===== src/rtl/csr_cpuif_arbiter.sv =====
// Two-requester round-robin arbiter in front of a single CSR cpuif port.
// Ports: clk/rst; per requester mN_req/_is_wr/_addr/_wr_data/_wr_biten in,
//   mN_stall/_rsp_valid/_rsp_err/_rd_data out; cpuif_* request out,
//   cpuif_rd_ack/_rd_err/_rd_data/_wr_ack/_wr_err completion in.
module csr_cpuif_arbiter #(
  parameter int ADDR_WIDTH     = 3,
  parameter int DATA_WIDTH     = 32,
  parameter int TIMEOUT_CYCLES = 16
) (
  input  logic                  clk,
  input  logic                  rst,

  input  logic                  m0_req,
  input  logic                  m0_req_is_wr,
  input  logic [ADDR_WIDTH-1:0] m0_addr,
  input  logic [DATA_WIDTH-1:0] m0_wr_data,
  input  logic [DATA_WIDTH-1:0] m0_wr_biten,
  output logic                  m0_stall,
  output logic                  m0_rsp_valid,
  output logic                  m0_rsp_err,
  output logic [DATA_WIDTH-1:0] m0_rd_data,

  input  logic                  m1_req,
  input  logic                  m1_req_is_wr,
  input  logic [ADDR_WIDTH-1:0] m1_addr,
  input  logic [DATA_WIDTH-1:0] m1_wr_data,
  input  logic [DATA_WIDTH-1:0] m1_wr_biten,
  output logic                  m1_stall,
  output logic                  m1_rsp_valid,
  output logic                  m1_rsp_err,
  output logic [DATA_WIDTH-1:0] m1_rd_data,

  output logic                  cpuif_req,
  output logic                  cpuif_req_is_wr,
  output logic [ADDR_WIDTH-1:0] cpuif_addr,
  output logic [DATA_WIDTH-1:0] cpuif_wr_data,
  output logic [DATA_WIDTH-1:0] cpuif_wr_biten,

  input  logic                  cpuif_rd_ack,
  input  logic                  cpuif_rd_err,
  input  logic [DATA_WIDTH-1:0] cpuif_rd_data,
  input  logic                  cpuif_wr_ack,
  input  logic                  cpuif_wr_err
);

  typedef enum logic [1:0] {
    S_IDLE,
    S_ISSUE,
    S_WAIT,
    S_RESP
  } state_t;

  localparam logic [7:0] TMO_LAST = 8'(TIMEOUT_CYCLES - 1);

  state_t                state_q, state_d;
  logic                  last_q, last_d;
  logic                  gnt_q, gnt_d;
  logic                  wr_q, wr_d;
  logic [ADDR_WIDTH-1:0] addr_q, addr_d;
  logic [DATA_WIDTH-1:0] wdata_q, wdata_d;
  logic [DATA_WIDTH-1:0] biten_q, biten_d;
  logic [7:0]            cnt_q, cnt_d;
  logic                  err_q, err_d;
  logic [DATA_WIDTH-1:0] rdata_q, rdata_d;

  logic                  grant;
  logic                  done;
  logic [7:0]            cnt_inc;
  logic                  tmo;

  // On a tie, the requester not served last time wins.
  assign grant = (m0_req && m1_req) ? ~last_q : m1_req;

  // Only the ack matching the latched access type completes it.
  assign done = wr_q ? cpuif_wr_ack : cpuif_rd_ack;

  // Timeout fires on the cycle the counter steps onto its last value.
  assign cnt_inc = cnt_q + 8'd1;
  assign tmo     = (cnt_inc == TMO_LAST);

  always_ff @(posedge clk or posedge rst) begin
    if (rst) begin
      state_q <= S_IDLE;
      last_q  <= 1'b1;
      gnt_q   <= 1'b0;
      wr_q    <= 1'b0;
      addr_q  <= '0;
      wdata_q <= '0;
      biten_q <= '0;
      cnt_q   <= '0;
      err_q   <= 1'b0;
      rdata_q <= '0;
    end else begin
      state_q <= state_d;
      last_q  <= last_d;
      gnt_q   <= gnt_d;
      wr_q    <= wr_d;
      addr_q  <= addr_d;
      wdata_q <= wdata_d;
      biten_q <= biten_d;
      cnt_q   <= cnt_d;
      err_q   <= err_d;
      rdata_q <= rdata_d;
    end
  end

  always_comb begin
    state_d = state_q;
    last_d  = last_q;
    gnt_d   = gnt_q;
    wr_d    = wr_q;
    addr_d  = addr_q;
    wdata_d = wdata_q;
    biten_d = biten_q;
    cnt_d   = cnt_q;
    err_d   = err_q;
    rdata_d = rdata_q;

    unique case (state_q)
      S_IDLE: begin
        if (m0_req || m1_req) begin
          gnt_d   = grant;
          last_d  = grant;
          cnt_d   = '0;
          state_d = S_ISSUE;
          if (grant) begin
            wr_d    = m1_req_is_wr;
            addr_d  = m1_addr;
            wdata_d = m1_wr_data;
            biten_d = m1_wr_biten;
          end else begin
            wr_d    = m0_req_is_wr;
            addr_d  = m0_addr;
            wdata_d = m0_wr_data;
            biten_d = m0_wr_biten;
          end
        end
      end

      S_ISSUE, S_WAIT: begin
        cnt_d = cnt_inc;
        if (done) begin
          err_d   = wr_q ? cpuif_wr_err : cpuif_rd_err;
          rdata_d = wr_q ? '0 : cpuif_rd_data;
          state_d = S_RESP;
        end else if (tmo) begin
          err_d   = 1'b1;
          rdata_d = '0;
          state_d = S_RESP;
        end else begin
          state_d = S_WAIT;
        end
      end

      S_RESP: begin
        state_d = S_IDLE;
      end

      default: begin
        state_d = S_IDLE;
      end
    endcase
  end

  assign m0_stall = m0_req && !(state_q == S_IDLE && !grant);
  assign m1_stall = m1_req && !(state_q == S_IDLE && grant);

  assign cpuif_req       = (state_q == S_ISSUE);
  assign cpuif_req_is_wr = wr_q;
  assign cpuif_addr      = addr_q;
  assign cpuif_wr_data   = wdata_q;
  assign cpuif_wr_biten  = biten_q;

  assign m0_rsp_valid = (state_q == S_RESP) && !gnt_q;
  assign m1_rsp_valid = (state_q == S_RESP) && gnt_q;

  assign m0_rsp_err = m0_rsp_valid && err_q;
  assign m1_rsp_err = m1_rsp_valid && err_q;
  assign m0_rd_data = m0_rsp_valid ? rdata_q : '0;
  assign m1_rd_data = m1_rsp_valid ? rdata_q : '0;

endmodule


===== config.mk =====
export PLATFORM = asap7
export DESIGN_NAME = csr_cpuif_arbiter
export DESIGN_NICKNAME = d
export VERILOG_FILES = /design/src/rtl/csr_cpuif_arbiter.sv
export SDC_FILE = /design/constraint.sdc
export NUM_CORES = 1
export LEC_CHECK = 0
export BUFFER_PORTS_ARGS = -buffer_cell BUFx3_ASAP7_75t_R
export CAP_MARGIN = 5
export CORE_MARGIN = 1
export CORE_UTILIZATION = 30
export CORNER = TC
export CTS_BUF_LIST = BUFx4_ASAP7_75t_R BUFx8_ASAP7_75t_R
export CTS_CLUSTER_DIAMETER = 15
export DETAILED_ROUTE_END_ITERATION = 16
export PLACE_DENSITY = 0.61
export REMOVE_ABC_BUFFERS = 1
export SLEW_MARGIN = 20
export SYNTH_ARGS = -nofsm -noshare
export SYNTH_HDL_FRONTEND = slang
export SYNTH_SLANG_ARGS = --single-unit

===== constraint.sdc =====
# times in ps, capacitances in fF
create_clock -name clk -period 990 [get_ports clk]
set_clock_uncertainty 20 [all_clocks]
set_input_delay 0 -clock clk [delete_from_list [all_inputs] [get_ports clk]]
set_output_delay 0 -clock clk [all_outputs]
set_load 1 [all_outputs]

==> results of run 1 <==
-- power by group through the flow --
stage / registers [mW] / logic [mW] / clock network [mW]
3_5_place_dp: 0.264 / 0.350 / 0
5_1_grt: 0.266 / 0.508 / 0.131
3_3_place_gp: 0.263 / 0.344 / 0
6_report: 0.262 / 0.484 / 0.124
4_1_cts: 0.262 / 0.420 / 0.126
2_1_floorplan: 0.264 / 0.225 / 0
-- path summary, 6_finish.rpt --
check | start | endpoint | slack [ps] | depth (start not counted)
worst max-delay path | cnt_q[0] | rdata_q[18] | 547 | 6
worst min-delay path | cpuif_rd_err | err_q | -25 | 6
worst max register to register | cnt_q[0] | rdata_q[18] | 547 | 6
worst min register to register | cnt_q[7] | cnt_q[7] | 45 | 1
max in group asynchronous | rst | last_q | 810 | 8
min in group asynchronous | rst | cpuif_wr_data[8] | 15 | 8
-- flip-flops by register name, indices dropped and copies added (netlist names), 2 cells and up --
name / flops
cpuif_addr: 3
cpuif_wr_biten: 32
rdata_q: 32
state_q: 2
cnt_q: 8
cpuif_wr_data: 32
-- cell usage after synthesis (3+ instances only) --
| library cell | n |
|---|---|
| BUFx2 | 46 |
| AND2x2 | 7 |
| AO21x2 | 29 |
| BUFx12f | 4 |
| OR3x1 | 5 |
| AND3x1 | 36 |
| OAI21x1 | 6 |
| OR4x1 | 4 |
| NAND2x1 | 72 |
| BUFx3 | 3 |
| DFFASRHQNx1 | 113 |
| AOI21x1 | 71 |
| OA211x2 | 103 |
| AO21x1 | 9 |
| INVx1 | 178 |
| XOR2x2 | 3 |
| OR2x2 | 4 |
| NOR2x1 | 38 |
-- worst max-delay path: stages (launching register included) --
cell         delay (ps)
DFFASRHQNx1          81
OR4x1                55
OA211x2              38
OA211x2              73
NOR2x2               86
AO21x2               41
BUFx2                18
-- timing repair --
item | 4_1_cts | 5_1_grt
setup buffers | 0 | 0
hold buffers | 261 | 310
endpoints found under the hold margin | 164 | 108
-- cells by family after synthesis --
group	count (synthesis)	synth area share, %
compound gates	221	26.2
xor+xnor	3	0.503
simple gates	168	15.5
flops	113	44.7
buf+inv	231	13.0
other cells	1	0.0457
-- routing by layer --
metal | wire [um] | global-route usage (%) | vias up
M4 | 514 | 5.72 | 131
M3 | 1570 | 16.7 | 771
M6 | 0 | 0 | 0
M2 | 1090 | 18.6 | 5602
M5 | 114 | 2.26 | 2
M7 | 0 | 0 | -
M1 | - | - | 4197
-- metrics by stage --
stage                     instances  power, mW
after floorplan                 796      0.488
after global placement         1247      0.608
after detailed placement       1249      0.613
after CTS                      1541      0.808
after global routing           1851      0.905
final                          1851      0.871
-- cell type report --
cell class	instances	area (um2)	area share, %
tie	113	4.94	2.84
timing repair buffer	894	70.2	40.3
sequential	113	42.8	24.6
multi-input combinational	392	40.4	23.2
tap	130	3.79	2.18
inverter	178	7.81	4.49
clock buffer	20	3.28	1.89
clock inverter	11	0.787	0.452
==> flow_summary.yaml, run 1 <==
cells_and_area:
  final_util_pct: 55.6
  num_antenna_cells: 0
  final_net_count: 1885
  layout-drive-gt1-share_pct: 62.5
  fillers: 1561
  area_delta_synth_final_pct: 81.8
  fin_area_um2: 174
  layout_common_cells: "BUFx2, BUFx3, INVx1"
  final_common_cell: "BUFx2"
clock_tree:
  clockBufferDepth: 2
  cts_made_buffers: 17
  insertion_delay_ps: 76
  root_buffer: "BUFx4"
  cts.htree.levels: 4
  numClockSinks: 113
  clk_transition_reported_paths_ps: 16
  cts_tree: "built"
floorplanning:
  initial_utilization_pct: 30.6
  dieArea_um2: 395
  core_um2: 313
  placementRows: 65
  io_pins: 315
  die-width_um: 19.9
  die_y_um: 19.9
timing:
  drv_slew: 0
  slew_headroom_pct: 17.3
  fmax_ghz: 2.26
  setup-tns-final_ps: 0
  finalCritPeriodShare_pct: 44.8
  worst_pin_slew_ps: 265
  rsz0062_at_grt: "false"
  setup_slack_ps: 547
  period_minus_slack_ps: 443
  hold_ws_ps: -25.1
  hold_viol: 28
  finalSetupViolations: 0
synth:
  synth_warnings: 1
  synth_area_per_cell_um2: 0.130
  syn_area_um2: 95.7
  synthArstFlopShare_pct: 100
  synthFlopType: "DFFASRHQNx1"
  syn_inst: 737
  ys_ff_latch: 113
  synth_top_area_share_pct: 44.7
  ys_types: 23
  yosysSeqAreaShare_pct: 44.7
  yosysTopAreaCell: "DFFASRHQNx1"
  synthTopCellsByArea: "DFFASRHQNx1, OA211x2, AOI21x1"
detailed_routing:
  drc: 0
  wirelength_um: 3290
  ant_nets: 0
  drt-initial-drc-count: 181
  vias: 10700
  first_pass_iters: 4
  via_per_inst: 5.78
  avgRoutedWirePerCell_um: 1.77
placement:
  globalplace.congestion: 0.552
  port_buffers: 314
  place_hpwl_um: 1960
  placed_area_um2: 128
  place_ws_ps: 572
run_status:
  failed_checks: "negative hold slack"
  status: "finished with violations"
job:
  cap_violations: 0
worst_setup_path:
  cp_data_required_time_ps: 1028
  crit_type: "reg2reg"
  crit_arrival_ps: 481
  critPathLaunchType: "flip-flop"
  worst-path-max-fanout: 34
  critPathCaptureType: "flip-flop"
global_routing:
  grt_pass1_vias: 8661
  grt_overflow_total: 0
  grt_max_degree: 87
  grt_pass1_wl_um: 4360
  grt_usage_pct: 8.78
power_and_ir_drop:
  vdd_drop_max_mv: 1.46
  power_frac_comb_pct: 55.6
  power_leakage_nw: 152
  intPower_mw: 0.550
  cellPowerDensity_mw_per_mm2: 5000
  seqPwrFrac_pct: 30.1
  swShare_pct: 36.8
  clkPwrFrac_pct: 14.3
  power.switching_mw: 0.321
hold_path:
  hold_class: "in2reg"
No activity file was read; power rests on OpenSTA's default activity.
==> inputs of run 2 (changes only) <==
--- a/config.mk
+++ b/config.mk
@@ -5,6 +5,7 @@
 export SDC_FILE = /design/constraint.sdc
 export NUM_CORES = 1
 export LEC_CHECK = 0
+export ABC_AREA = 1
 export BUFFER_PORTS_ARGS = -buffer_cell BUFx3_ASAP7_75t_R
 export CAP_MARGIN = 5
 export CORE_MARGIN = 1
==> constraint.sdc (replaced) <==
# times in ps, capacitances in fF
create_clock -name clk -period 458 [get_ports clk]
set_clock_uncertainty 20 [all_clocks]
set_input_delay 0 -clock clk [delete_from_list [all_inputs] [get_ports clk]]
set_output_delay 0 -clock clk [all_outputs]
set_load 1 [all_outputs]
==> flow_summary.yaml, run 2 <==
run_status:
  status: "finished with violations"
  failed_checks: "negative hold slack"
power_and_ir_drop:
  vdd_drop_max_mv: 4.85
  cellPowerDensity_mw_per_mm2: 11500
  p_total_mw: 1.97
  power_leakage_nw: 146
floorplanning:
  core_um2: 303
  dieArea_um2: 383
  die-width_um: 19.6
  die_y_um: 19.6
  placementRows: 64
  initial_utilization_pct: 30.6
  io_pins: 315
global_routing:
  grt_pass1_vias: 8240
  grt_max_degree: 71
  grt_usage_pct: 8.82
  grt_pass1_wl_um: 4300
  grt_overflow_total: 0
clock_tree:
  insertion_delay_ps: 78
  root_buffer: "BUFx4"
  numClockSinks: 113
  postCtsSetupRepairBufs: 0
  cts_tree: "built"
  clockBufferDepth: 2
  clk_transition_reported_paths_ps: 16
  cts.htree.levels: 4
  cts_made_buffers: 17
worst_setup_path:
  cp_data_required_time_ps: 438
  worst-path-max-fanout: 33
  r2r-start: "state_q[1]"
  ff2ff_setup_slack_ps: 87
  crit_type: "reg2out"
  critPathLaunchType: "flip-flop"
  regToRegEndpoint: "cpuif_wr_data[28]"
  rr_worst_depth: 8
  crit_arrival_ps: 366
  critPathCaptureType: "primary output"
synth:
  synthTopCellsByArea: "DFFASRHQNx1, OA22x2, NOR2x1"
  syn_inst: 675
  yosysTopAreaCell: "DFFASRHQNx1"
  yosys.area_share.simple_pct: 19.6
  synthFlopType: "DFFASRHQNx1"
  synth-compound-area-share_pct: 23.8
  yosys.area_share.xor_xnor_pct: 0.865
  synthAdderAreaFrac_pct: 0
  synth.most_common_cell: "INVx1"
  synth_comb_area_leader: "compound AO/OA/AOI/OAI gates"
  ys_types: 27
  syn_area_um2: 92.8
  synthArstFlopShare_pct: 100
  synth_warnings: 1
  ys_ff_latch: 113
  synth_area_per_cell_um2: 0.137
  synth_common_cells: "INVx1, DFFASRHQNx1, NOR2x1, AND2x2, AO21x1"
  synth_top_area_share_pct: 46.2
  yosysSeqAreaShare_pct: 46.2
timing:
  period_minus_slack_ps: 386
  fmax_ghz: 2.59
  drv_slew: 0
  hold_viol: 38
  setup-tns-final_ps: 0
  hold_ws_ps: -40.3
  finalSetupViolations: 0
  worst_pin_slew_ps: 270
  finalCritPeriodShare_pct: 84.2
  slew_headroom_pct: 15.7
  rsz0062_at_grt: "false"
hold_path:
  min_from: "m0_wr_biten[23]"
  hold_depth: 4
  hold-path-endpoint: "cpuif_wr_biten[23]"
  hold_class: "in2reg"
detailed_routing:
  via_per_inst: 5.70
  drc: 0
  avgRoutedWirePerCell_um: 1.79
  first_pass_iters: 4
  drt-m2-wl_um: 1080
  ant_nets: 0
  dr_wl_m4_um: 477
  top_layer: "M5"
  vias: 10100
  wirelength_um: 3170
  drt-initial-drc-count: 174
  dr_wl_m3_um: 1510
job:
  cap_violations: 0
cells_and_area:
  fillers: 1572
  final_common_cell: "BUFx2"
  multiInputGateArea_um2: 41.0
  num_antenna_cells: 0
  final_cell_count_no_fill: 1772
  layout-drive-gt1-share_pct: 64.7
  final_util_pct: 56.3
  area_delta_synth_final_pct: 84.1
  regArea_um2: 42.8
  layout_common_cells: "BUFx2, BUFx3, INVx1"
  final_net_count: 1808
placement:
  place_hpwl_um: 1930
  placedCellCount: 1194
  port_buffers: 314
  globalplace.congestion: 0.566
==> run 2: how the worst max path moves through the flow <==
stage                          start                  to  cells after the start
after floorplan                  rst              last_q                      1
after global placement    state_q[1]   cpuif_wr_data[28]                      6
after detailed placement  state_q[1]  cpuif_wr_biten[29]                      6
after CTS                 state_q[0]       m1_rd_data[3]                      5
after global routing      state_q[1]       m1_rd_data[8]                      5
final                     state_q[0]       m1_rd_data[3]                      5
==> run 2: cell type report <==
| cell class | count | area share (%) |
|---|---|---|
| clock inverters | 11 | 0.461 |
| tie cells | 113 | 2.89 |
| clock buffers | 20 | 1.92 |
| flip-flops and latches | 113 | 25.1 |
| well taps | 128 | 2.19 |
| repair buffers | 870 | 40.3 |
| multi-input cells | 396 | 24.0 |
| inverters | 121 | 3.16 |
==> run 2: cell families after synthesis <==
family | count (synthesis)
simple gates | 201
compound gates | 190
buf+inv | 165
flops | 113
xor+xnor | 5
other cells | 1
==> run 2: per-stage QoR <==
stage	cell area, um2	worst slack (ps)
after floorplan	94.2	7.49
after CTS	148	72.3
after global routing	171	54.1
final	171	72.5
after detailed placement	126	128
after global placement	126	129
==> run 2: report_power, final <==
part           switching (mW)  internal [mW]
combinational           0.497          0.645
sequential             0.0812          0.476
clock                   0.125          0.144
==> run 2: layer usage <==
| metal | global-route usage (%) | vias to the layer above |
|---|---|---|
| M1 | - | 3970 |
| M7 | 0 | - |
| M3 | 16.1 | 695 |
| M2 | 18.1 | 5315 |
| M4 | 7.04 | 120 |
| M6 | 0 | 0 |
| M5 | 2.59 | 0 |
==> run 2: critical path, cell delays in order (launching register included) <==
cell and delay [ps]:
DFFASRHQNx1 79, NOR2x1 29, AND2x2 31, INVx2 75, NOR2x1 30, BUFx3 26
==> run 2: what timing repair did <==
item                      CTS  global route
hold buffers              248           297
hold endpoints to repair  177           191
resized for setup           0             0
==> inputs of run 3 (changes only) <==
--- a/config.mk
+++ b/config.mk
@@ -14,7 +14,7 @@
 export CTS_BUF_LIST = BUFx4_ASAP7_75t_R BUFx8_ASAP7_75t_R
 export CTS_CLUSTER_DIAMETER = 15
 export DETAILED_ROUTE_END_ITERATION = 16
-export PLACE_DENSITY = 0.61
+export PLACE_DENSITY = 0.63
 export REMOVE_ABC_BUFFERS = 1
 export SLEW_MARGIN = 20
 export SYNTH_ARGS = -nofsm -noshare
==> constraint.sdc (replaced) <==
# times in ps, capacitances in fF
create_clock -name clk -period 351 [get_ports clk]
set_clock_uncertainty 20 [all_clocks]
set_input_delay 0 -clock clk [delete_from_list [all_inputs] [get_ports clk]]
set_output_delay 0 -clock clk [all_outputs]
set_load 1 [all_outputs]
==> flow_summary.yaml, run 3 (synthesized netlist as in run 2, its figures left out) <==
run_status:
  status: "finished with violations"
  failed_checks: "negative hold slack"
clock_tree:
  insertion_delay_ps: 77
  cts_made_buffers: 17
  clk_transition_reported_paths_ps: 16
  cts.htree.levels: 4
  cts_tree: "built"
  numClockSinks: 113
  root_buffer: "BUFx4"
  clockBufferDepth: 2
timing:
  finalCritPeriodShare_pct: 96.1
  period_minus_slack_ps: 337
  rsz0062_at_grt: "false"
  slew_headroom_pct: 50.5
  finalSetupViolations: 0
  hold_ws_ps: -57.4
  hold_viol: 60
  worst_pin_slew_ps: 159
  drv_slew: 0
  fmax_ghz: 2.96
worst_setup_path:
  critPathSlowestCell: "DFFASRHQNx1"
  ff2ff_setup_slack_ps: 14
  worst-path-max-fanout: 39
  crit_arrival_ps: 375
  critPathLaunchType: "flip-flop"
  path_common_cell: "BUFx3"
  cp_data_required_time_ps: 389
  crit_type: "reg2reg"
  rr_worst_depth: 8
  r2r-start: "state_q[0]"
  regToRegEndpoint: "cpuif_wr_biten[28]"
  slowest_delay_ps: 72
  crit_chain: "BUFx3 > NAND2x1 > NOR2x2 > INVx2 > BUFx3 > AO21x1 > BUFx2 > OA22x2"
  critPathCaptureType: "flip-flop"
detailed_routing:
  drt-initial-drc-count: 142
  drc: 0
  first_pass_iters: 4
  ant_nets: 0
  wirelength_um: 3230
  via_per_inst: 5.75
  vias: 10200
  avgRoutedWirePerCell_um: 1.81
cells_and_area:
  layout_common_cells: "BUFx2, BUFx3, INVx1"
  fin_area_um2: 172
  final_common_cell: "BUFx2"
  final_net_count: 1818
  layout-drive-gt1-share_pct: 64.9
  area_delta_synth_final_pct: 85.0
  num_antenna_cells: 0
global_routing:
  grt_overflow_total: 0
  m3_usage_pct: 16.5
  grt_util_m2_pct: 19.6
  grt_max_degree: 71
  busiest_layer: "M2"
  grt_pass1_vias: 8473
  grt_pass1_wl_um: 4410
  grt_usage_pct: 9.04
  grtUsagem4_pct: 5.83
job:
  cap_violations: 0
placement:
  placed_area_um2: 127
  globalplace.congestion: 0.567
  place_hpwl_um: 2010
  port_buffers: 314
power_and_ir_drop:
  vdd_drop_max_mv: 4.48
  cellPowerDensity_mw_per_mm2: 14500
  power_leakage_nw: 148
  p_total_mw: 2.48
floorplanning:
  io_pins: 315
  initial_utilization_pct: 30.6
  die-width_um: 19.6
  placementRows: 64
  die_y_um: 19.6
  core_um2: 303
  dieArea_um2: 383
hold_path:
  hold_class: "in2reg"
  hold-path-endpoint: "cpuif_wr_data[20]"
  hold_depth: 3
  min_from: "m0_wr_data[20]"
[run 3: cell count changes in the layout (fill, tap and decap cells not counted), sizes merged]
| cell | before | now |
|---|---|---|
| BUF | 890 | 900 |
[run 3: critical path, delay by kind of cell, from the launching register on]
family / cells / cell delay, ps
flip-flops: 1 / 72
AO/OA/AOI/OAI: 2 / 55
AND/OR/NAND/NOR: 2 / 41
buffers and inverters: 4 / 107
[run 3: what timing repair did]
| action | in CTS | in global routing |
|---|---|---|
| gates resized for setup | 1 | 0 |
| hold buffers | 247 | 299 |
| endpoints found under the hold margin | 225 | 81 |
| setup buffers | 0 | 4 |
| setup endpoints to repair | 21 | 46 |
[run 3: power by group]
| part | leakage [nW] | internal [mW] | switching (mW) |
|---|---|---|---|
| combinational | 123 | 0.775 | 0.630 |
| clock | 5.24 | 0.188 | 0.165 |
| sequential | 19.8 | 0.621 | 0.104 |
[run 3: area by class of cell]
type,count,area (um2)
sequential,113,42.8
clock buffer,20,3.28
fill,1442,132
tie,113,4.94
timing repair buffer,880,69.6
clock inverter,11,0.787
inverter,121,5.41
multi-input combinational,396,41.0
tap,128,3.73
[run 3: worst max path at each step]
stage,startpoint,to,slack [ps],depth (start not counted)
after floorplan,rst,last_q,-100,1
after global placement,cnt_q[1],rdata_q[18],48,9
after detailed placement,cnt_q[1],rdata_q[18],45,9
after CTS,state_q[0],m0_rd_data[24],4,6
after global routing,state_q[0],cpuif_wr_biten[23],4,9
final,state_q[0],cpuif_wr_biten[28],14,8
[run 3: through the flow]
step	setup TNS [ps]	instances	setup WS [ps]	hold WS [ps]	utilization (%)
floorplan	-7030	743	-99.5	-9.10	-
global placement	0	1201	47.6	5.07	42.0
detailed placement	0	1201	45.1	4.77	42.0
CTS	0	1479	3.96	-61.9	49.3
global route	0	1782	4.06	-60.8	56.6
finish	0	1782	13.5	-57.4	56.6
[run 3: routing by layer]
| layer | share of wire [%] | wire, um |
|---|---|---|
| M4 | 14 | 454 |
| M3 | 47 | 1500 |
| M6 | 0.062 | 2 |
| M2 | 35 | 1140 |
| M5 | 4.0 | 129 |
| M7 | 0 | 0 |
